[config.mk]
export PLATFORM = ihp-sg13g2
export DESIGN_NAME = cpu_ctrl_fsm_flat
export DESIGN_NICKNAME = d
export VERILOG_FILES = /design/src/rtl/cpu_ctrl_fsm_if.sv /design/src/rtl/cpu_ctrl_fsm.sv /design/src/flat_wrapper.sv
export SDC_FILE = /design/constraint.sdc
export NUM_CORES = 1
export LEC_CHECK = 0
export BUFFER_PORTS_ARGS = -buffer_cell sg13g2_buf_2
export CAP_MARGIN = 40
export CORE_UTILIZATION = 55
export CTS_CLUSTER_DIAMETER = 100
export DETAILED_ROUTE_END_ITERATION = 6
export PLACE_DENSITY_LB_ADDON = 0.25
export SLEW_MARGIN = 30
export SYNTH_ARGS = -nofsm -noshare
export SYNTH_HDL_FRONTEND = slang
export SYNTH_SLANG_ARGS = --single-unit
[constraint.sdc]
create_clock -name Clk -period 3.2 [get_ports Clk]
set_input_delay 0.48 -clock Clk [delete_from_list [all_inputs] [get_ports Clk]]
set_output_delay 0.48 -clock Clk [all_outputs]
set_load 0.02 [all_outputs]
[src/rtl/cpu_ctrl_fsm_if.sv]
// Bus between the instruction sequencer, the instruction memory and the datapath.
// The controller connects through the master modport; memory and datapath use the slave side.
interface cpu_ctrl_fsm_if #(
    parameter int PC_W = 16
);
    logic [15:0]     Inst;
    logic            InstAck;
    logic            InstReq;
    logic [PC_W-1:0] PC;
    logic [4:0]      Flags;
    logic [3:0]      RdestRegLoc;
    logic [3:0]      RsrcRegLoc;
    logic [4:0]      OpCode;
    logic [15:0]     Imm;
    logic            Imm_s;
    logic            En;
    logic [4:0]      FlagReg;

    modport master (
        input  Inst, InstAck, Flags,
        output InstReq, PC, RdestRegLoc, RsrcRegLoc, OpCode, Imm, Imm_s, En, FlagReg
    );

    modport slave (
        output Inst, InstAck, Flags,
        input  InstReq, PC, RdestRegLoc, RsrcRegLoc, OpCode, Imm, Imm_s, En, FlagReg
    );
endinterface

[src/rtl/cpu_ctrl_fsm.sv]
// Multi-cycle instruction sequencer: FETCH -> DECODE -> EXEC, PC, decode and branch resolution.
// Optional macro CTRL_RETIRE_CNT_EN adds a 16-bit retired-instruction counter output.
module cpu_ctrl_fsm #(
    parameter int              PC_W     = 16,
    parameter logic [PC_W-1:0] RESET_PC = '0
) (
    input  logic                  Clk,
    input  logic                  Rst,
    cpu_ctrl_fsm_if.master        bus
`ifdef CTRL_RETIRE_CNT_EN
    ,
    output logic [15:0]           RetireCnt
`endif
);

    typedef enum logic [1:0] {
        S_FETCH  = 2'd0,
        S_DECODE = 2'd1,
        S_EXEC   = 2'd2
    } state_t;

    state_t          state_q, state_d;
    logic [PC_W-1:0] pc_q, pc_d;
    logic [15:0]     ir_q, ir_d;
    logic [4:0]      flag_reg_q, flag_reg_d;
    logic            inst_req_q, inst_req_d;
    logic            en_q, en_d;
`ifdef CTRL_RETIRE_CNT_EN
    logic [15:0]     retire_cnt_q, retire_cnt_d;
`endif

    logic [3:0]      op;
    logic            is_reg;
    logic            is_imm;
    logic            is_alu;
    logic            is_bcond;
    logic [4:0]      dec_opcode;
    logic            alu_write;
    logic            cond_true;
    logic            br_taken;
    logic [PC_W-1:0] disp_pc;

    // Decode is a pure function of IR, so it holds steady from DECODE through EXEC.
    always_comb begin
        op         = ir_q[15:12];
        is_reg     = (op == 4'd0);
        is_imm     = (op >= 4'd1) && (op <= 4'd11);
        is_alu     = (op <= 4'd11);
        is_bcond   = (op == 4'd12);
        dec_opcode = 5'd0;
        if (is_reg) begin
            dec_opcode = {1'b0, ir_q[7:4]};
        end else if (is_imm) begin
            dec_opcode = {1'b0, op};
        end
        alu_write = is_alu && (dec_opcode != 5'b01011);
        disp_pc   = PC_W'($signed(ir_q[7:0]));
    end

    // Branch conditions look at the latched flags of an earlier instruction.
    always_comb begin
        cond_true = 1'b0;
        case (ir_q[11:8])
            4'b0000: cond_true = flag_reg_q[3];
            4'b0001: cond_true = !flag_reg_q[3];
            4'b0010: cond_true = flag_reg_q[0];
            4'b0011: cond_true = !flag_reg_q[0];
            4'b0110: cond_true = flag_reg_q[4];
            4'b1110: cond_true = 1'b1;
            default: cond_true = 1'b0;
        endcase
        br_taken = is_bcond && cond_true;
    end

    always_comb begin
        state_d    = state_q;
        pc_d       = pc_q;
        ir_d       = ir_q;
        flag_reg_d = flag_reg_q;
        inst_req_d = inst_req_q;
        en_d       = 1'b0;
`ifdef CTRL_RETIRE_CNT_EN
        retire_cnt_d = retire_cnt_q;
`endif
        case (state_q)
            S_FETCH: begin
                inst_req_d = 1'b1;
                if (inst_req_q && bus.InstAck) begin
                    ir_d       = bus.Inst;
                    inst_req_d = 1'b0;
                    state_d    = S_DECODE;
                end
            end
            S_DECODE: begin
                inst_req_d = 1'b0;
                en_d       = alu_write;
                state_d    = S_EXEC;
            end
            S_EXEC: begin
                if (is_alu) begin
                    flag_reg_d = bus.Flags;
                end
                pc_d       = br_taken ? (pc_q + disp_pc) : (pc_q + PC_W'(1));
                inst_req_d = 1'b1;
                state_d    = S_FETCH;
`ifdef CTRL_RETIRE_CNT_EN
                retire_cnt_d = retire_cnt_q + 16'd1;
`endif
            end
            default: begin
                inst_req_d = 1'b0;
                state_d    = S_FETCH;
            end
        endcase
    end

    always_ff @(posedge Clk) begin
        if (Rst) begin
            state_q    <= S_FETCH;
            pc_q       <= RESET_PC;
            ir_q       <= 16'h0000;
            flag_reg_q <= 5'd0;
            inst_req_q <= 1'b0;
            en_q       <= 1'b0;
`ifdef CTRL_RETIRE_CNT_EN
            retire_cnt_q <= 16'd0;
`endif
        end else begin
            state_q    <= state_d;
            pc_q       <= pc_d;
            ir_q       <= ir_d;
            flag_reg_q <= flag_reg_d;
            inst_req_q <= inst_req_d;
            en_q       <= en_d;
`ifdef CTRL_RETIRE_CNT_EN
            retire_cnt_q <= retire_cnt_d;
`endif
        end
    end

    assign bus.InstReq     = inst_req_q;
    assign bus.PC          = pc_q;
    assign bus.RdestRegLoc = ir_q[11:8];
    assign bus.RsrcRegLoc  = ir_q[3:0];
    assign bus.OpCode      = dec_opcode;
    assign bus.Imm         = {{8{ir_q[7]}}, ir_q[7:0]};
    assign bus.Imm_s       = is_imm;
    assign bus.FlagReg     = flag_reg_q;
    // A reset landing in EXEC must suppress the write that this edge would otherwise commit.
    assign bus.En          = en_q & ~Rst;
`ifdef CTRL_RETIRE_CNT_EN
    assign RetireCnt       = retire_cnt_q;
`endif

endmodule

[src/flat_wrapper.sv]
// flat-port wrapper written by rule: the top's interface ports become plain ports
module cpu_ctrl_fsm_flat 
#(
    parameter int              PC_W     = 16,
    parameter logic [PC_W-1:0] RESET_PC = '0
)
  (Clk, Rst, bus_Inst, bus_InstAck, bus_Flags, bus_InstReq, bus_PC, bus_RdestRegLoc, bus_RsrcRegLoc, bus_OpCode, bus_Imm, bus_Imm_s, bus_En, bus_FlagReg);
  cpu_ctrl_fsm_if #(.PC_W(PC_W)) bus_i ();
  input  logic Clk;
  input  logic Rst;
  input wire logic [$bits(bus_i.Inst)-1:0] bus_Inst;
  input wire logic [$bits(bus_i.InstAck)-1:0] bus_InstAck;
  input wire logic [$bits(bus_i.Flags)-1:0] bus_Flags;
  output wire logic [$bits(bus_i.InstReq)-1:0] bus_InstReq;
  output wire logic [$bits(bus_i.PC)-1:0] bus_PC;
  output wire logic [$bits(bus_i.RdestRegLoc)-1:0] bus_RdestRegLoc;
  output wire logic [$bits(bus_i.RsrcRegLoc)-1:0] bus_RsrcRegLoc;
  output wire logic [$bits(bus_i.OpCode)-1:0] bus_OpCode;
  output wire logic [$bits(bus_i.Imm)-1:0] bus_Imm;
  output wire logic [$bits(bus_i.Imm_s)-1:0] bus_Imm_s;
  output wire logic [$bits(bus_i.En)-1:0] bus_En;
  output wire logic [$bits(bus_i.FlagReg)-1:0] bus_FlagReg;
  assign bus_i.Inst = bus_Inst;
  assign bus_i.InstAck = bus_InstAck;
  assign bus_i.Flags = bus_Flags;
  assign bus_InstReq = bus_i.InstReq;
  assign bus_PC = bus_i.PC;
  assign bus_RdestRegLoc = bus_i.RdestRegLoc;
  assign bus_RsrcRegLoc = bus_i.RsrcRegLoc;
  assign bus_OpCode = bus_i.OpCode;
  assign bus_Imm = bus_i.Imm;
  assign bus_Imm_s = bus_i.Imm_s;
  assign bus_En = bus_i.En;
  assign bus_FlagReg = bus_i.FlagReg;
  cpu_ctrl_fsm #(.PC_W(PC_W), .RESET_PC(RESET_PC)) u_core (.Clk(Clk), .Rst(Rst), .bus(bus_i));
endmodule
# After elaboration in Yosys (flattened, before gate mapping)
# Cells that the tools add are included.
[word_totals]
regBits = 41
output_inout_bits = 53
[classes]
n_addsub = 2
n_lt_le_gt_ge = 2
eq_ne = 10
muxes = 8
bitwise = 3
n_reduce_logical = 12
[ops]
columns = ["operator", "count"]
rows = [
  ["adder 16 x 1 -> 16 bit (second input constant)", 1],
  ["adder 16 bit", 1],
  ["two-way mux 16 bit", 1],
  ["equality test 4 x 2 -> 1 bit (second input constant)", 2],
  ["equality test 4 bit (second input constant)", 2],
  ["logical NOT 4 bit", 2],
  ["case mux 1 bit (6 select lines)", 1],
  ["two-way mux 5 bit", 1],
  ["!= test 5 x 4 -> 1 bit (second input constant)", 1],
  ["equality test 4 x 1 -> 1 bit (second input constant)", 1],
  ["equality test 4 x 3 -> 1 bit (second input constant)", 1],
  [">= comparator 4 x 1 -> 1 bit (second input constant)", 1],
  ["<= comparator 4 bit (second input constant)", 1],
  ["logical AND 1 bit", 4],
  ["two-way mux 4 bit", 1],
  ["case mux 2 bit (2 select lines)", 1],
  ["AND reduction 2 bit", 2],
  ["equality test 2 x 1 -> 1 bit (second input constant)", 1],
  ["equality test 2 bit (second input constant)", 1],
  ["logical NOT 1 bit", 2],
  ["logical NOT 2 bit", 1],
  ["two-way mux 2 bit", 1],
  ["!= test 2 x 1 -> 1 bit (second input constant)", 1],
  ["NOT 1 bit", 2],
  ["4 further kinds", 4],
]

# Depth between registers and ports, before layout
# Gate-level depths: netlist of the first run.
[depth]
depth_word = 6
depth_mapped = 11
ltp_nobuf = 9

# Worst setup path after synthesis of the first run
# No wires, ideal clock.
[synth_path]
path_kind = "reg-to-reg"
from = "register u_core.flag_reg_q[3] (netlist: u_core.bus.FlagReg[3])"
to = "register u_core.pc_q[15] (netlist: u_core.bus.PC[15])"
arrival_time_ns = 1.667
required_ns = 3.082
slack_ns = 1.414
path_stages_with_launch = 11
n_path_buf = 1
path_cell_list = "dfrbpq_1 > mux2_1 > xor2_1 > nand2_1 > a221oi_1 > nor4_2 > or2_1 > a22oi_1 > buf_4 > mux2_1 > mux2_1"
[synth_between]
elab_chain_len = 4
[synth_lines]
columns = ["item", "line", "source"]
rows = [
  ["from (decl)", "cpu_ctrl_fsm.sv:25", "logic [4:0] flag_reg_q, flag_reg_d;"],
  ["from (signal assigned)", "cpu_ctrl_fsm.sv:132", "flag_reg_q <= flag_reg_d;"],
  ["logical NOT 1 bit", "cpu_ctrl_fsm.sv:65", "4'b0001: cond_true = !flag_reg_q[3];"],
  ["case mux 1 bit (6 select lines) *", "cpu_ctrl_fsm.sv:63", "case (ir_q[11:8])"],
  ["logical AND 1 bit *", "cpu_ctrl_fsm.sv:72", "br_taken = is_bcond && cond_true;"],
  ["two-way mux 16 bit *", "cpu_ctrl_fsm.sv:103", "pc_d = br_taken ? (pc_q + disp_pc) : (pc_q + PC_W'(1));"],
  ["to (signal assigned)", "cpu_ctrl_fsm.sv:130", "pc_q <= pc_d;"],
  ["to (decl)", "cpu_ctrl_fsm.sv:23", "logic [PC_W-1:0] pc_q, pc_d;"],
]
# Mark *: on every way between the ends. The rest lies on a longest branch, timed or not.
# A chain may end at the register's enable or synchronous reset.

# Worst setup path after layout of the first run
[layout_path]
from = "register u_core.ir_q[14]"
to = "register u_core.pc_q[9] (netlist: u_core.bus.PC[9])"
[layout_between]
elab_chain_len = 3
[layout_lines]
columns = ["item", "line", "source"]
rows = [
  ["from (decl)", "cpu_ctrl_fsm.sv:24", "logic [15:0] ir_q, ir_d;"],
  ["from (signal assigned)", "cpu_ctrl_fsm.sv:131", "ir_q <= ir_d;"],
  ["equality test 4 bit", "cpu_ctrl_fsm.sv:49", "is_bcond = (op == 4'd12);"],
  ["logical AND 1 bit", "cpu_ctrl_fsm.sv:72", ""],
  ["two-way mux 16 bit", "cpu_ctrl_fsm.sv:103", ""],
]
# Every way passes these cells.

==> impl_results.html, run 1 <==
<table>
<tr><th>Metric</th><th>Value</th></tr>
<tr><th colspan="2">Final layout</th></tr>
<tr><td>Utilization after layout</td><td>between 60 and 70%</td></tr>
<tr><td>Synth-to-layout area growth</td><td>21.2%</td></tr>
<tr><td>Layout Cell Area excl Fill</td><td>5860 sq um</td></tr>
<tr><td>Finished Layout Cells</td><td>around 460</td></tr>
<tr><td>Share of post-route cells with drive strength above 1</td><td>around a fifth</td></tr>
<tr><td>Total area of multi-input combinational cells</td><td>2490 sq um</td></tr>
<tr><td>Count of fill cells added during filler insertion</td><td>around 460</td></tr>
<tr><td>Number of nets in the layout</td><td>474</td></tr>
<tr><td>Combined flip-flop and latch cell area</td><td>around 2000 sq um</td></tr>
<tr><td>Antenna diode instance count</td><td>0</td></tr>
<tr><th colspan="2">STA</th></tr>
<tr><td>Total setup violations reported at the end of the flow</td><td>0</td></tr>
<tr><td>Unrepaired setup endpoints after global routing</td><td>no</td></tr>
<tr><td>Tightest slew margin relative to the limit</td><td>between 80% and 90%</td></tr>
<tr><td>Number of endpoints with negative hold slack in the final report</td><td>0</td></tr>
<tr><td>Final-layout setup total negative slack</td><td>0 ps</td></tr>
<tr><td>FMAX</td><td>~480 MHz</td></tr>
<tr><td>Largest clock skew in the final design</td><td>around 6.3 ps</td></tr>
<tr><td>Worst-Margin Slew</td><td>slightly below 300 ps</td></tr>
<tr><td>Crit share post-route</td><td>between 60% and 70%</td></tr>
<tr><td>Count of final max-slew check failures</td><td>0</td></tr>
<tr><td>Final worst setup slack</td><td>1100 ps</td></tr>
<tr><td>Smallest hold slack</td><td>around 300 ps</td></tr>
<tr><td>Final critical path time including I/O delays and setup</td><td>roughly 2100 ps</td></tr>
<tr><td>Number of max-fanout violations in the final report</td><td>0</td></tr>
<tr><th colspan="2">Worst hold path</th></tr>
<tr><td>Worst hold path type</td><td>flop to flop</td></tr>
<tr><td>Hold Crit Depth</td><td>2</td></tr>
<tr><th colspan="2">Clocking</th></tr>
<tr><td>Clock tree from TritonCTS</td><td>done</td></tr>
<tr><td>TritonCTS Buffers</td><td>9</td></tr>
<tr><td>CTS root buffer</td><td>buf_4</td></tr>
<tr><td>Number of post-CTS setup repair buffers</td><td>0</td></tr>
<tr><td>Post-cts repair resize count</td><td>0</td></tr>
<tr><td>Worst-path clk slew</td><td>around 50 ps</td></tr>
<tr><td>Count of hold buffers inserted by post-cts repair</td><td>0</td></tr>
<tr><td>Clk sinks</td><td>41</td></tr>
<tr><td>Maximum root-to-sink buffer count</td><td>2</td></tr>
<tr><td>Later-pin clock latency in the skew report</td><td>about 230 ps</td></tr>
<tr><td>Maximum level of the CTS H-tree</td><td>3</td></tr>
<tr><th colspan="2">Worst setup path</th></tr>
<tr><td>CP arrival</td><td>between 2000 and 2500 ps</td></tr>
<tr><td>Crit Path Class</td><td>flop to flop</td></tr>
<tr><td>Critical path startpoint category</td><td>flop</td></tr>
<tr><td>Critical-path maximum fanout</td><td>8</td></tr>
<tr><td>Required time of the critical path</td><td>3310 ps</td></tr>
<tr><td>Cell count of the worst reg-to-reg path</td><td>11</td></tr>
<tr><td>Critical Path End Type</td><td>flop</td></tr>
<tr><th colspan="2">Yosys</th></tr>
<tr><td>Portion of the post-synthesis area used by sequential elements</td><td>roughly two fifths</td></tr>
<tr><td>Number of unique standard cell types used by synthesis</td><td>32</td></tr>
<tr><td>Average size of a mapped cell</td><td>14.3 sq um</td></tr>
<tr><td>Warning count from the yosys run</td><td>1</td></tr>
<tr><td>Mapped Area</td><td>about 4800 sq um</td></tr>
<tr><td>Mapped Cells</td><td>~340</td></tr>
<tr><td>Leading register cell type out of synthesis</td><td>dfrbpq_1</td></tr>
<tr><td>Number of register bits inferred by synthesis</td><td>41</td></tr>
<tr><th colspan="2">Global routing</th></tr>
<tr><td>Most utilized layer in the global route result</td><td>Metal2</td></tr>
<tr><td>Metal3 track demand over resource</td><td>12.4%</td></tr>
<tr><td>GRT Residual Overflow</td><td>0</td></tr>
<tr><td>Global routing usage summed across all routing layers</td><td>under 10%</td></tr>
<tr><td>GR Util Metal2</td><td>between 20% and 30%</td></tr>
<tr><td>Wire length of the first global-routing pass</td><td>15,100 microns</td></tr>
<tr><td>Pin count of the biggest net entering global routing</td><td>9</td></tr>
<tr><td>Via count of the first global-routing pass</td><td>about 2,500</td></tr>
<tr><td>Metal4 layer usage reported by global route</td><td>0%</td></tr>
<tr><td>Antenna violations before repair</td><td>0</td></tr>
<tr><th colspan="2">Run</th></tr>
<tr><td>Max-cap violations</td><td>0</td></tr>
<tr><th colspan="2">Drt</th></tr>
<tr><td>First-pass iteration count of the detailed router</td><td>5</td></tr>
<tr><td>Post-detailed-routing wire length</td><td>approximately 9400 microns</td></tr>
<tr><td>Starting DRT DRC Count</td><td>approximately 200</td></tr>
<tr><td>Via count</td><td>2,485</td></tr>
<tr><td>Routed wirelength normalized by instance count</td><td>roughly 21 microns</td></tr>
<tr><td>Post-detailed-route DRC marker count</td><td>0</td></tr>
<tr><td>Via count normalized by instance count</td><td>5.46</td></tr>
<tr><td>DRT antenna net count</td><td>0</td></tr>
<tr><th colspan="2">Placed design</th></tr>
<tr><td>Final weighted congestion in routability-driven placement</td><td>about 0.55</td></tr>
<tr><td>Sum of net half-perimeters after detailed placement</td><td>roughly 7600 microns</td></tr>
<tr><td>Cell count after placement</td><td>439</td></tr>
<tr><td>Setup Slack @ Placement</td><td>~1100 ps</td></tr>
<tr><td>Placement-stage cell area</td><td>roughly 5700 sq um</td></tr>
<tr><td>IO buf count</td><td>75</td></tr>
<tr><th colspan="2">Pwr</th></tr>
<tr><td>Maximum resistive drop on vdd</td><td>around 0.0017 V</td></tr>
<tr><td>Total power</td><td>1.04 mW</td></tr>
<tr><td>Power per cell area</td><td>around 180 nW/um^2</td></tr>
<tr><td>Leak</td><td>181 nW</td></tr>
<tr><th colspan="2">Floorplanning</th></tr>
<tr><td>Height of the die</td><td>between 100 and 150 microns</td></tr>
<tr><td>Cell row count</td><td>24</td></tr>
<tr><td>Initial Util</td><td>between 50% and 60%</td></tr>
<tr><td>Tapcells</td><td>0</td></tr>
<tr><td>Die Area</td><td>16,600 sq um</td></tr>
<tr><td>Core Region</td><td>between 8000 and 9000 sq um</td></tr>
<tr><td>Die width</td><td>around 130 microns</td></tr>
<tr><td>Num ports</td><td>slightly below 80</td></tr>
<tr><th colspan="2">Status</th></tr>
<tr><td>Result of the run</td><td>completed</td></tr>
</table>
==> state kept, by name (all words and copies together) (netlist names) <==
| register | flops |
|---|---|
| u_core.ir_q | 16 |
| u_core.en_q | 1 |
| u_core.state_q | 2 |
| u_core.bus.InstReq | 1 |
| u_core.bus.PC | 16 |
| u_core.bus.FlagReg | 5 |
==> synth_stat cells, types with 2 or more instances <==
cell type	count	area share (%)
a21o_1	6	1.6
a21oi_1	37	6.9
a221oi_1	2	0.60
a22oi_1	3	0.67
and3_1	7	1.8
and4_1	6	1.8
buf_1	34	5.1
buf_2	2	0.38
dfrbpq_1	41	42
inv_1	8	0.90
mux2_1	20	7.5
nand2_1	58	8.7
nand2_2	2	0.45
nand2b_1	2	0.38
nand3_1	5	0.94
nand3b_1	4	1.1
nor2_1	32	4.8
nor2_2	2	0.45
nor2b_1	14	2.6
nor3_1	10	1.9
nor4_1	8	1.8
o21ai_1	15	2.8
or2_1	4	0.75
or3_1	2	0.53
xnor2_1	5	1.5
xor2_1	3	0.90
==> routing by layer <==
metal | routed length (microns) | vias up
Metal5 | 24 | -
Metal4 | 320 | 2
Metal3 | 4090 | 62
Metal2 | 5020 | 1071
Metal1 | - | 1350
==> where the power goes <==
| group | switching [mW] | internal, mW | total (mW) |
|---|---|---|---|
| registers | 0.00925 | 0.707 | 0.716 |
| logic | 0.0569 | 0.0331 | 0.0900 |
| clock network | 0.121 | 0.110 | 0.231 |
| total | 0.187 | 0.850 | 1.04 |
==> cell families after synthesis <==
group | synth area share (%)
multiplexers | 7.51
XOR/XNOR | 2.40
AND/OR/NAND/NOR | 28.9
other | 0.300
flip-flops | 41.6
AO/OA/AOI/OAI | 12.6
buffers and inverters | 6.68
==> cell usage in the layout, fill, tap and decap left out, types with 3 or more instances in the layout <==
cell	instances
inv_1	15
a21o_1	6
nor2_1	32
buf_1	23
a21oi_1	37
mux2_1	20
nor2b_1	14
nand3_1	5
nand3b_1	4
xnor2_1	5
nor4_1	8
dfrbpq_1	41
xor2_1	3
nand2_1	58
buf_2	75
tiehi	41
and4_1	6
buf_4	9
o21ai_1	15
or2_1	4
a22oi_1	3
nor3_1	10
and3_1	7
==> critical path, stage by stage, from the launching register on <==
cell	delay, ps
dfrbpq_1	260
nand2_2	110
buf_1	130
nand2b_1	210
nor3_1	140
a221oi_1	160
nor4_2	220
or2_1	150
a22oi_1	80
buf_1	190
mux2_1	180
mux2_1	160
==> final timing paths <==
| path | start | end | slack [ps] |
|---|---|---|---|
| worst max-delay path | u_core.ir_q[14] | u_core.bus.PC[9] | 1100 |
| worst min-delay path | u_core.bus.FlagReg[1] | u_core.bus.FlagReg[1] | 300 |
| worst max register to register | u_core.ir_q[14] | u_core.bus.PC[9] | 1100 |
| worst min register to register | u_core.bus.FlagReg[1] | u_core.bus.FlagReg[1] | 300 |
==> layout make-up <==
cell class | count | area share, %
clock buffer | 9 | 2.23
clock inverter | 7 | 0.650
inverter | 8 | 0.743
multi-input combinational | 250 | 42.4
sequential | 41 | 34.3
tie | 42 | 5.20
timing repair buffer | 98 | 14.5
Power figures use the tool's default switching activity.
==> run 2, diff against run 1 <==
--- a/config.mk
+++ b/config.mk
@@ -7,7 +7,7 @@
 export LEC_CHECK = 0
 export BUFFER_PORTS_ARGS = -buffer_cell sg13g2_buf_2
 export CAP_MARGIN = 40
-export CORE_UTILIZATION = 55
+export CORE_UTILIZATION = 49
 export CTS_CLUSTER_DIAMETER = 100
 export DETAILED_ROUTE_END_ITERATION = 6
 export PLACE_DENSITY_LB_ADDON = 0.25
==> constraint.sdc (replaced) <==
create_clock -name Clk -period 1.8 [get_ports Clk]
set_input_delay 0.27 -clock Clk [delete_from_list [all_inputs] [get_ports Clk]]
set_output_delay 0.27 -clock Clk [all_outputs]
set_load 0.02 [all_outputs]
==> run 2 against run 1 <==
Effect of this change:
- the run now ends with negative setup slack unresolved
- critical path depth unchanged
- largest cell class unchanged
- sequential share of layout area is 1.0 points lower
- wire length is 4.3% higher
- die area rose by 8.8%
- via count rose by 2.3%
- clock-buffer cell count unchanged
- combinational power grew 88%
- global-route usage is 0.52 points lower
- clock power increased by 75%
- utilization shrank 4.6 points
- worst setup slack got worse by 1100 ps
==> impl_results.html, run 2 (same netlist as run 1, synthesis figures left out) <==
<table>
<tr><th>Metric</th><th>Value</th></tr>
<tr><th colspan="2">Global routing</th></tr>
<tr><td>Pin count of the biggest net entering global routing</td><td>9 (unchanged)</td></tr>
<tr><td>GRT Residual Overflow</td><td>0 (unchanged)</td></tr>
<tr><td>Most utilized layer in the global route result</td><td>Metal2 (unchanged)</td></tr>
<tr><td>Metal4 layer usage reported by global route</td><td>0.235% (was 0%)</td></tr>
<tr><td>Wire length of the first global-routing pass</td><td>15,300 microns (was 15,100 microns)</td></tr>
<tr><td>Metal3 track demand over resource</td><td>10.3% (was 12.4%)</td></tr>
<tr><td>GR Util Metal2</td><td>20.8% (was 20.7%)</td></tr>
<tr><td>Antenna violations before repair</td><td>0 (unchanged)</td></tr>
<tr><td>Via count of the first global-routing pass</td><td>2,458 (was 2,521)</td></tr>
<tr><td>Global routing usage summed across all routing layers</td><td>7.51% (was 8.03%)</td></tr>
<tr><th colspan="2">Floorplanning</th></tr>
<tr><td>Die Area</td><td>18,000 sq um (was 16,600 sq um)</td></tr>
<tr><td>Cell row count</td><td>25 (was 24)</td></tr>
<tr><td>Tapcells</td><td>0 (unchanged)</td></tr>
<tr><td>Die width</td><td>134 microns (was 129 microns)</td></tr>
<tr><td>Num ports</td><td>77 (unchanged)</td></tr>
<tr><td>Initial Util</td><td>51.7% (was 57.2%)</td></tr>
<tr><td>Core Region</td><td>9340 sq um (was 8450 sq um)</td></tr>
<tr><td>Height of the die</td><td>134 microns (was 129 microns)</td></tr>
<tr><th colspan="2">Drt</th></tr>
<tr><td>Metal2 routed wirelength after detailed routing</td><td>5580 microns (was 5020 microns)</td></tr>
<tr><td>First-pass iteration count of the detailed router</td><td>4 (was 5)</td></tr>
<tr><td>Post-detailed-route DRC marker count</td><td>0 (unchanged)</td></tr>
<tr><td>Starting DRT DRC Count</td><td>217 (was 198)</td></tr>
<tr><td>Metal4 wire length</td><td>434 microns (was 320 microns)</td></tr>
<tr><td>Via count</td><td>2,542 (was 2,485)</td></tr>
<tr><td>DRT antenna net count</td><td>0 (unchanged)</td></tr>
<tr><td>Via count normalized by instance count</td><td>5.35 (was 5.46)</td></tr>
<tr><td>Metal3 wire length</td><td>3840 microns (was 4090 microns)</td></tr>
<tr><td>Post-detailed-routing wire length</td><td>9850 microns (was 9450 microns)</td></tr>
<tr><td>Routed wirelength normalized by instance count</td><td>20.7 microns (was 20.8 microns)</td></tr>
<tr><th colspan="2">Pwr</th></tr>
<tr><td>Total power</td><td>1.84 mW (was 1.04 mW)</td></tr>
<tr><td>Power per cell area</td><td>305 nW/um^2 (was 177 nW/um^2)</td></tr>
<tr><td>Leak</td><td>228 nW (was 181 nW)</td></tr>
<tr><td>Maximum resistive drop on vdd</td><td>0.00324 V (was 0.00166 V)</td></tr>
<tr><th colspan="2">Final layout</th></tr>
<tr><td>Finished Layout Cells</td><td>475 (was 455)</td></tr>
<tr><td>Commonest non-fill, non-tap cell in the layout</td><td>buf_2 (unchanged)</td></tr>
<tr><td>Most frequent cells in the layout</td><td>buf_2 (76), nand2_1 (58), buf_1 (41), tiehi (41), dfrbpq_1 (39) (was buf_2 (75), nand2_1 (58), dfrbpq_1 (41), tiehi (41), a21oi_1 (37))</td></tr>
<tr><td>Antenna diode instance count</td><td>0 (unchanged)</td></tr>
<tr><td>Number of nets in the layout</td><td>494 (was 474)</td></tr>
<tr><td>Synth-to-layout area growth</td><td>25.3% (was 21.2%)</td></tr>
<tr><td>Share of post-route cells with drive strength above 1</td><td>20.6% (was 19.8%)</td></tr>
<tr><td>Count of fill cells added during filler insertion</td><td>520 (was 461)</td></tr>
<tr><th colspan="2">Placed design</th></tr>
<tr><td>Final weighted congestion in routability-driven placement</td><td>0.521 (was 0.546)</td></tr>
<tr><td>Sum of net half-perimeters after detailed placement</td><td>7910 microns (was 7580 microns)</td></tr>
<tr><td>IO buf count</td><td>75 (unchanged)</td></tr>
<tr><td>Cell count after placement</td><td>454 (was 439)</td></tr>
<tr><th colspan="2">Clocking</th></tr>
<tr><td>Maximum root-to-sink buffer count</td><td>2 (unchanged)</td></tr>
<tr><td>Clock tree from TritonCTS</td><td>done (unchanged)</td></tr>
<tr><td>Worst-path clk slew</td><td>50 ps (about the same)</td></tr>
<tr><td>Maximum level of the CTS H-tree</td><td>3 (unchanged)</td></tr>
<tr><td>Later-pin clock latency in the skew report</td><td>230 ps (about the same)</td></tr>
<tr><td>Clk sinks</td><td>41 (unchanged)</td></tr>
<tr><td>TritonCTS Buffers</td><td>9 (unchanged)</td></tr>
<tr><td>CTS root buffer</td><td>buf_4 (unchanged)</td></tr>
<tr><th colspan="2">Worst setup path</th></tr>
<tr><td>Crit Path Class</td><td>flop to flop (unchanged)</td></tr>
<tr><td>Critical Path End Type</td><td>flop (unchanged)</td></tr>
<tr><td>Required time of the critical path</td><td>1920 ps (was 3310 ps)</td></tr>
<tr><td>CP arrival</td><td>1940 ps (was 2210 ps)</td></tr>
<tr><td>Critical-path maximum fanout</td><td>8 (unchanged)</td></tr>
<tr><td>Critical path startpoint category</td><td>flop (unchanged)</td></tr>
<tr><th colspan="2">STA</th></tr>
<tr><td>Crit share post-route</td><td>101% (was 65.6%)</td></tr>
<tr><td>Tightest slew margin relative to the limit</td><td>90.5% (was 88.4%)</td></tr>
<tr><td>Unrepaired setup endpoints after global routing</td><td>yes (was no)</td></tr>
<tr><td>Final critical path time including I/O delays and setup</td><td>1820 ps (was 2100 ps)</td></tr>
<tr><td>Worst-Margin Slew</td><td>237 ps (was 292 ps)</td></tr>
<tr><td>Largest clock skew in the final design</td><td>7.77 ps (was 6.35 ps)</td></tr>
<tr><td>Number of endpoints with negative hold slack in the final report</td><td>0 (unchanged)</td></tr>
<tr><td>Total setup violations reported at the end of the flow</td><td>9 (was 0)</td></tr>
<tr><td>Count of final max-slew check failures</td><td>0 (unchanged)</td></tr>
<tr><td>FMAX</td><td>549 MHz (was 476 MHz)</td></tr>
<tr><td>Final worst setup slack</td><td>-21.9 ps (was 1100 ps)</td></tr>
<tr><td>Number of max-fanout violations in the final report</td><td>0 (unchanged)</td></tr>
<tr><th colspan="2">Status</th></tr>
<tr><td>Result of the run</td><td>finished, violations left (was completed)</td></tr>
<tr><td>Failing checks</td><td>negative setup slack</td></tr>
<tr><th colspan="2">Worst hold path</th></tr>
<tr><td>Worst hold path type</td><td>input pin to flop (was flop to flop)</td></tr>
<tr><th colspan="2">Run</th></tr>
<tr><td>Max-cap violations</td><td>0 (unchanged)</td></tr>
</table>
-- run 2: metrics by stage --
stage	utilization, %	worst slack, ps	hold slack (ps)	cell area (sq um)	setup TNS [ps]
floorplan	-	14.4	261	5120	0
global placement	62.2	12.3	283	5810	0
detailed placement	62.2	-109	285	5810	-763
CTS	64.3	-3.46	198	6010	-3.46
global route	64.8	-130	190	6050	-1080
finish	64.8	-21.9	210	6050	-112
-- run 2: layout make-up --
type	count	area [sq um]	share of cell area, %
multi-input cells	250	2510	41.5
flip-flops and latches	41	2010	33.2
repair buffers	118	1010	16.7
tie cells	42	305	5.03
clock buffers	9	131	2.16
inverters	8	43.5	0.719
clock inverters	7	38.1	0.629
-- run 2: layer usage --
layer / up-vias / part of all wire [%]
Metal5: - / 0
Metal4: 0 / 4.4
Metal3: 63 / 39
Metal2: 1089 / 57
Metal1: 1390 / -
-- run 2: report_power, final --
part	internal, mW	switching, mW	total (mW)
registers	1.26	0.0138	1.27
logic	0.0621	0.107	0.169
clock network	0.195	0.208	0.404
total	1.51	0.329	1.84
-- run 2: final timing paths --
check	startpoint	endpoint	slack [ps]	cells after the start
worst min register to register	u_core.state_q[0]	u_core.bus.InstReq	310	1
worst max-delay path	u_core.ir_q[9]	u_core.bus.PC[8]	-20	11
worst max register to register	u_core.ir_q[9]	u_core.bus.PC[8]	-20	11
worst min-delay path	bus_Inst[4]	u_core.ir_q[4]	210	3
-- run 2: repair_timing --
item | CTS | global route
setup endpoints to repair | 9 | 9
hold buffers | 0 | 0
setup buffers | 2 | 3
gates cloned | 0 | 0
pin swaps | 3 | 3
gates resized for setup | 5 | 3
-- run 2: worst max-delay path, stage by stage, from the launching register on --
cell      delay [ps]
dfrbpq_2         190
mux2_1           170
xor2_1           160
buf_2            140
nand3_1           80
and4_1           130
nor4_2           190
or2_1            120
a22oi_1          110
buf_8            120
mux2_1           150
mux2_1           160
==> run 3, diff against run 2 <==
--- a/config.mk
+++ b/config.mk
@@ -10,7 +10,7 @@
 export CORE_UTILIZATION = 49
 export CTS_CLUSTER_DIAMETER = 100
 export DETAILED_ROUTE_END_ITERATION = 6
-export PLACE_DENSITY_LB_ADDON = 0.25
+export PLACE_DENSITY = 0.85
 export SLEW_MARGIN = 30
 export SYNTH_ARGS = -nofsm -noshare
 export SYNTH_HDL_FRONTEND = slang
==> run 3 against run 2 <==
Effect of this change:
- the run still ends with negative setup slack unresolved
- first-iteration DRC count increased by 6.9%
- utilization rose by 0.097 points
- critical path depth did not move
- global-route usage rose by 0.64 points
- worst hold slack barely moved
- cell count up 0.84%
- worst setup slack better by 11 ps
- clock skew decreased by 1.6 ps
- design area up 0.15%
- via count rose by 5.2%
- clock power increased by 1%
==> impl_results.html, run 3 (same netlist as run 1, synthesis figures left out) <==
<table>
<tr><th>Metric</th><th>Value</th></tr>
<tr><th colspan="2">Status</th></tr>
<tr><td>Result of the run</td><td>finished, violations left (unchanged)</td></tr>
<tr><td>Failing checks</td><td>negative setup slack (unchanged)</td></tr>
<tr><th colspan="2">Clocking</th></tr>
<tr><td>Maximum root-to-sink buffer count</td><td>2 (unchanged)</td></tr>
<tr><td>Worst-path clk slew</td><td>50 ps (about the same)</td></tr>
<tr><td>Clock tree from TritonCTS</td><td>done (unchanged)</td></tr>
<tr><td>Count of hold buffers inserted by post-cts repair</td><td>0 (unchanged)</td></tr>
<tr><td>Clk sinks</td><td>41 (unchanged)</td></tr>
<tr><td>CTS root buffer</td><td>buf_4 (unchanged)</td></tr>
<tr><td>TritonCTS Buffers</td><td>9 (unchanged)</td></tr>
<tr><td>Maximum level of the CTS H-tree</td><td>3 (unchanged)</td></tr>
<tr><td>Later-pin clock latency in the skew report</td><td>220 ps (was 230 ps)</td></tr>
<tr><th colspan="2">Final layout</th></tr>
<tr><td>Share of post-route cells with drive strength above 1</td><td>20.0% (was 20.6%)</td></tr>
<tr><td>Layout Cell Area excl Fill</td><td>6060 sq um (was 6050 sq um)</td></tr>
<tr><td>Number of nets in the layout</td><td>498 (was 494)</td></tr>
<tr><td>Antenna diode instance count</td><td>0 (unchanged)</td></tr>
<tr><td>Synth-to-layout area growth</td><td>25.5% (was 25.3%)</td></tr>
<tr><td>Count of fill cells added during filler insertion</td><td>498 (was 520)</td></tr>
<tr><td>Utilization after layout</td><td>64.9% (was 64.8%)</td></tr>
<tr><td>Commonest non-fill, non-tap cell in the layout</td><td>buf_2 (unchanged)</td></tr>
<tr><td>Most frequent cells in the layout</td><td>buf_2 (78), nand2_1 (57), buf_1 (43), dfrbpq_1 (41), tiehi (41) (was buf_2 (76), nand2_1 (58), buf_1 (41), tiehi (41), dfrbpq_1 (39))</td></tr>
<tr><th colspan="2">Placed design</th></tr>
<tr><td>Sum of net half-perimeters after detailed placement</td><td>8640 microns (was 7910 microns)</td></tr>
<tr><td>Setup Slack @ Placement</td><td>-40.8 ps (was -109 ps)</td></tr>
<tr><td>Final weighted congestion in routability-driven placement</td><td>0.563 (was 0.521)</td></tr>
<tr><td>IO buf count</td><td>75 (unchanged)</td></tr>
<tr><td>Placement-stage cell area</td><td>5840 sq um (was 5810 sq um)</td></tr>
<tr><th colspan="2">Worst setup path</th></tr>
<tr><td>Total buffers and inverters traversed by the critical path</td><td>2 (unchanged)</td></tr>
<tr><td>Cell count of the worst reg-to-reg path</td><td>11 (unchanged)</td></tr>
<tr><td>Cell repeated most along the worst path</td><td>mux2_1 (unchanged)</td></tr>
<tr><td>Peak per-stage delay on the critical path</td><td>220 ps (was 190 ps)</td></tr>
<tr><td>Reg-to-reg endpoint</td><td>u_core.bus.PC[11] (was u_core.bus.PC[8])</td></tr>
<tr><td>CP arrival</td><td>1920 ps (was 1940 ps)</td></tr>
<tr><td>Critical-path maximum fanout</td><td>8 (unchanged)</td></tr>
<tr><td>Category of cells accounting for the largest share of critical-path delay</td><td>compound AO/OA/AOI/OAI gates (was simple AND/OR/NAND/NOR gates)</td></tr>
<tr><td>Required time of the critical path</td><td>1910 ps (was 1920 ps)</td></tr>
<tr><td>Crit Path Class</td><td>flop to flop (unchanged)</td></tr>
<tr><td>Origin of the critical flop-to-flop path</td><td>u_core.ir_q[9] (unchanged)</td></tr>
<tr><td>Standard cell with the maximum stage delay on the critical path</td><td>a221oi_1 (was dfrbpq_2)</td></tr>
<tr><td>Critical Path End Type</td><td>flop (unchanged)</td></tr>
<tr><td>Chain of cells forming the critical path</td><td>mux2_1 -&gt; xor2_1 -&gt; buf_1 -&gt; a21o_1 -&gt; a221oi_1 -&gt; nor4_2 -&gt; or2_1 -&gt; a22oi_1 -&gt; buf_8 -&gt; mux2_1 -&gt; mux2_1 (was mux2_1 -&gt; xor2_1 -&gt; buf_2 -&gt; nand3_1 -&gt; and4_1 -&gt; nor4_2 -&gt; or2_1 -&gt; a22oi_1 -&gt; buf_8 -&gt; mux2_1 -&gt; mux2_1)</td></tr>
<tr><td>Reg2Reg Setup Slack</td><td>-10 ps (was -20 ps)</td></tr>
<tr><td>Critical path startpoint category</td><td>flop (unchanged)</td></tr>
<tr><th colspan="2">Drt</th></tr>
<tr><td>Post-detailed-route DRC marker count</td><td>0 (unchanged)</td></tr>
<tr><td>Starting DRT DRC Count</td><td>232 (was 217)</td></tr>
<tr><td>Routed wirelength normalized by instance count</td><td>22.1 microns (was 20.7 microns)</td></tr>
<tr><td>Post-detailed-routing wire length</td><td>10,600 microns (was 9850 microns)</td></tr>
<tr><td>DRT antenna net count</td><td>0 (unchanged)</td></tr>
<tr><td>First-pass iteration count of the detailed router</td><td>4 (unchanged)</td></tr>
<tr><td>Via count</td><td>2,675 (was 2,542)</td></tr>
<tr><td>Via count normalized by instance count</td><td>5.58 (was 5.35)</td></tr>
<tr><th colspan="2">Pwr</th></tr>
<tr><td>Power per cell area</td><td>305 nW/um^2 (about the same)</td></tr>
<tr><td>Maximum resistive drop on vdd</td><td>0.00533 V (was 0.00324 V)</td></tr>
<tr><td>Leak</td><td>230 nW (was 228 nW)</td></tr>
<tr><th colspan="2">Global routing</th></tr>
<tr><td>Antenna violations before repair</td><td>0 (unchanged)</td></tr>
<tr><td>Via count of the first global-routing pass</td><td>2,580 (was 2,458)</td></tr>
<tr><td>Metal3 track demand over resource</td><td>12.3% (was 10.3%)</td></tr>
<tr><td>Pin count of the biggest net entering global routing</td><td>9 (unchanged)</td></tr>
<tr><td>Wire length of the first global-routing pass</td><td>16,600 microns (was 15,300 microns)</td></tr>
<tr><td>Global routing usage summed across all routing layers</td><td>8.15% (was 7.51%)</td></tr>
<tr><td>GR Util Metal2</td><td>21.0% (was 20.8%)</td></tr>
<tr><td>Most utilized layer in the global route result</td><td>Metal2 (unchanged)</td></tr>
<tr><td>Metal4 layer usage reported by global route</td><td>0.391% (was 0.235%)</td></tr>
<tr><td>GRT Residual Overflow</td><td>0 (unchanged)</td></tr>
<tr><th colspan="2">Worst hold path</th></tr>
<tr><td>Hold Crit Depth</td><td>2 (was 3)</td></tr>
<tr><td>Launch point of the worst hold path</td><td>Rst (was bus_Inst[4])</td></tr>
<tr><td>Worst hold path type</td><td>input pin to flop (unchanged)</td></tr>
<tr><td>Hold Path End</td><td>u_core.state_q[0] (was u_core.ir_q[4])</td></tr>
<tr><th colspan="2">Floorplanning</th></tr>
<tr><td>Die width</td><td>134 microns (unchanged)</td></tr>
<tr><td>Core Region</td><td>9340 sq um (unchanged)</td></tr>
<tr><td>Height of the die</td><td>134 microns (unchanged)</td></tr>
<tr><td>Initial Util</td><td>51.7% (unchanged)</td></tr>
<tr><td>Num ports</td><td>77 (unchanged)</td></tr>
<tr><td>Cell row count</td><td>25 (unchanged)</td></tr>
<tr><td>Tapcells</td><td>0 (unchanged)</td></tr>
<tr><td>Die Area</td><td>18,000 sq um (unchanged)</td></tr>
<tr><th colspan="2">STA</th></tr>
<tr><td>Tightest slew margin relative to the limit</td><td>87.2% (was 90.5%)</td></tr>
<tr><td>Total setup violations reported at the end of the flow</td><td>8 (was 9)</td></tr>
<tr><td>Crit share post-route</td><td>101% (about the same)</td></tr>
<tr><td>FMAX</td><td>552 MHz (was 549 MHz)</td></tr>
<tr><td>Count of final max-slew check failures</td><td>0 (unchanged)</td></tr>
<tr><td>Number of max-fanout violations in the final report</td><td>0 (unchanged)</td></tr>
<tr><td>Unrepaired setup endpoints after global routing</td><td>yes (unchanged)</td></tr>
<tr><td>Final worst setup slack</td><td>-10.5 ps (was -21.9 ps)</td></tr>
<tr><td>Number of endpoints with negative hold slack in the final report</td><td>0 (unchanged)</td></tr>
<tr><td>Worst-Margin Slew</td><td>321 ps (was 237 ps)</td></tr>
<tr><td>Largest clock skew in the final design</td><td>6.17 ps (was 7.77 ps)</td></tr>
<tr><td>Final critical path time including I/O delays and setup</td><td>1810 ps (was 1820 ps)</td></tr>
<tr><th colspan="2">Run</th></tr>
<tr><td>Max-cap violations</td><td>0 (unchanged)</td></tr>
</table>
==> run 3: repair_timing <==
item | 4_1_cts | 5_1_grt
pin swaps | 2 | 2
setup buffers | 4 | 2
gates resized for setup | 3 | 0
endpoints found under the setup margin | 8 | 9
==> run 3: report_power, final <==
group	internal, mW	total, mW	switching (mW)
clock	0.195	0.408	0.212
sequential	1.26	1.27	0.0147
combinational	0.0640	0.173	0.109
==> run 3: stage by stage <==
stage	TNS [ps]	power [mW]	hold WS (ps)	std cells
after global routing	-993	1.92	191	479
after detailed placement	-284	1.46	291	457
final	-39.8	1.85	209	479
after floorplan	0	1.39	261	378
after global placement	0	1.45	280	457
after CTS	-0.971	1.86	198	477
==> run 3: how the worst max path moves through the flow <==
stage,cells past startpoint,end,startpoint,slack (ps)
2_1_floorplan,10,u_core.bus.PC[15],u_core.bus.FlagReg[3],10
3_3_place_gp,11,u_core.bus.PC[14],u_core.ir_q[9],30
3_5_place_dp,11,u_core.bus.PC[15],u_core.ir_q[9],-40
4_1_cts,11,u_core.bus.PC[9],u_core.ir_q[9],-1
5_1_grt,11,u_core.bus.PC[9],u_core.ir_q[9],-120
6_report,11,u_core.bus.PC[11],u_core.ir_q[9],-10
==> run 3: cell type report <==
| cell class | instances | area (sq um) | share of cell area, % |
|---|---|---|---|
| tie | 42 | 305 | 5.03 |
| inverter | 8 | 43.5 | 0.718 |
| multi-input combinational | 250 | 2490 | 41.1 |
| clock buffer | 9 | 131 | 2.15 |
| timing repair buffer | 122 | 1040 | 17.2 |
| sequential | 41 | 2010 | 33.1 |
| clock inverter | 7 | 38.1 | 0.628 |
==> run 3: worst register-to-register path, stage by stage (launching register included) <==
cell and delay (ps):
dfrbpq_1 190, mux2_1 160, xor2_1 120, buf_1 90, a21o_1 140, a221oi_1 220, nor4_2 80, or2_1 120
a22oi_1 140, buf_8 130, mux2_1 170, mux2_1 130
==> run 3: per-layer routing <==
layer	part of all wire (%)	routed length (microns)
Metal2	50	5260
Metal3	43	4590
Metal5	0.58	61
Metal4	6.2	651
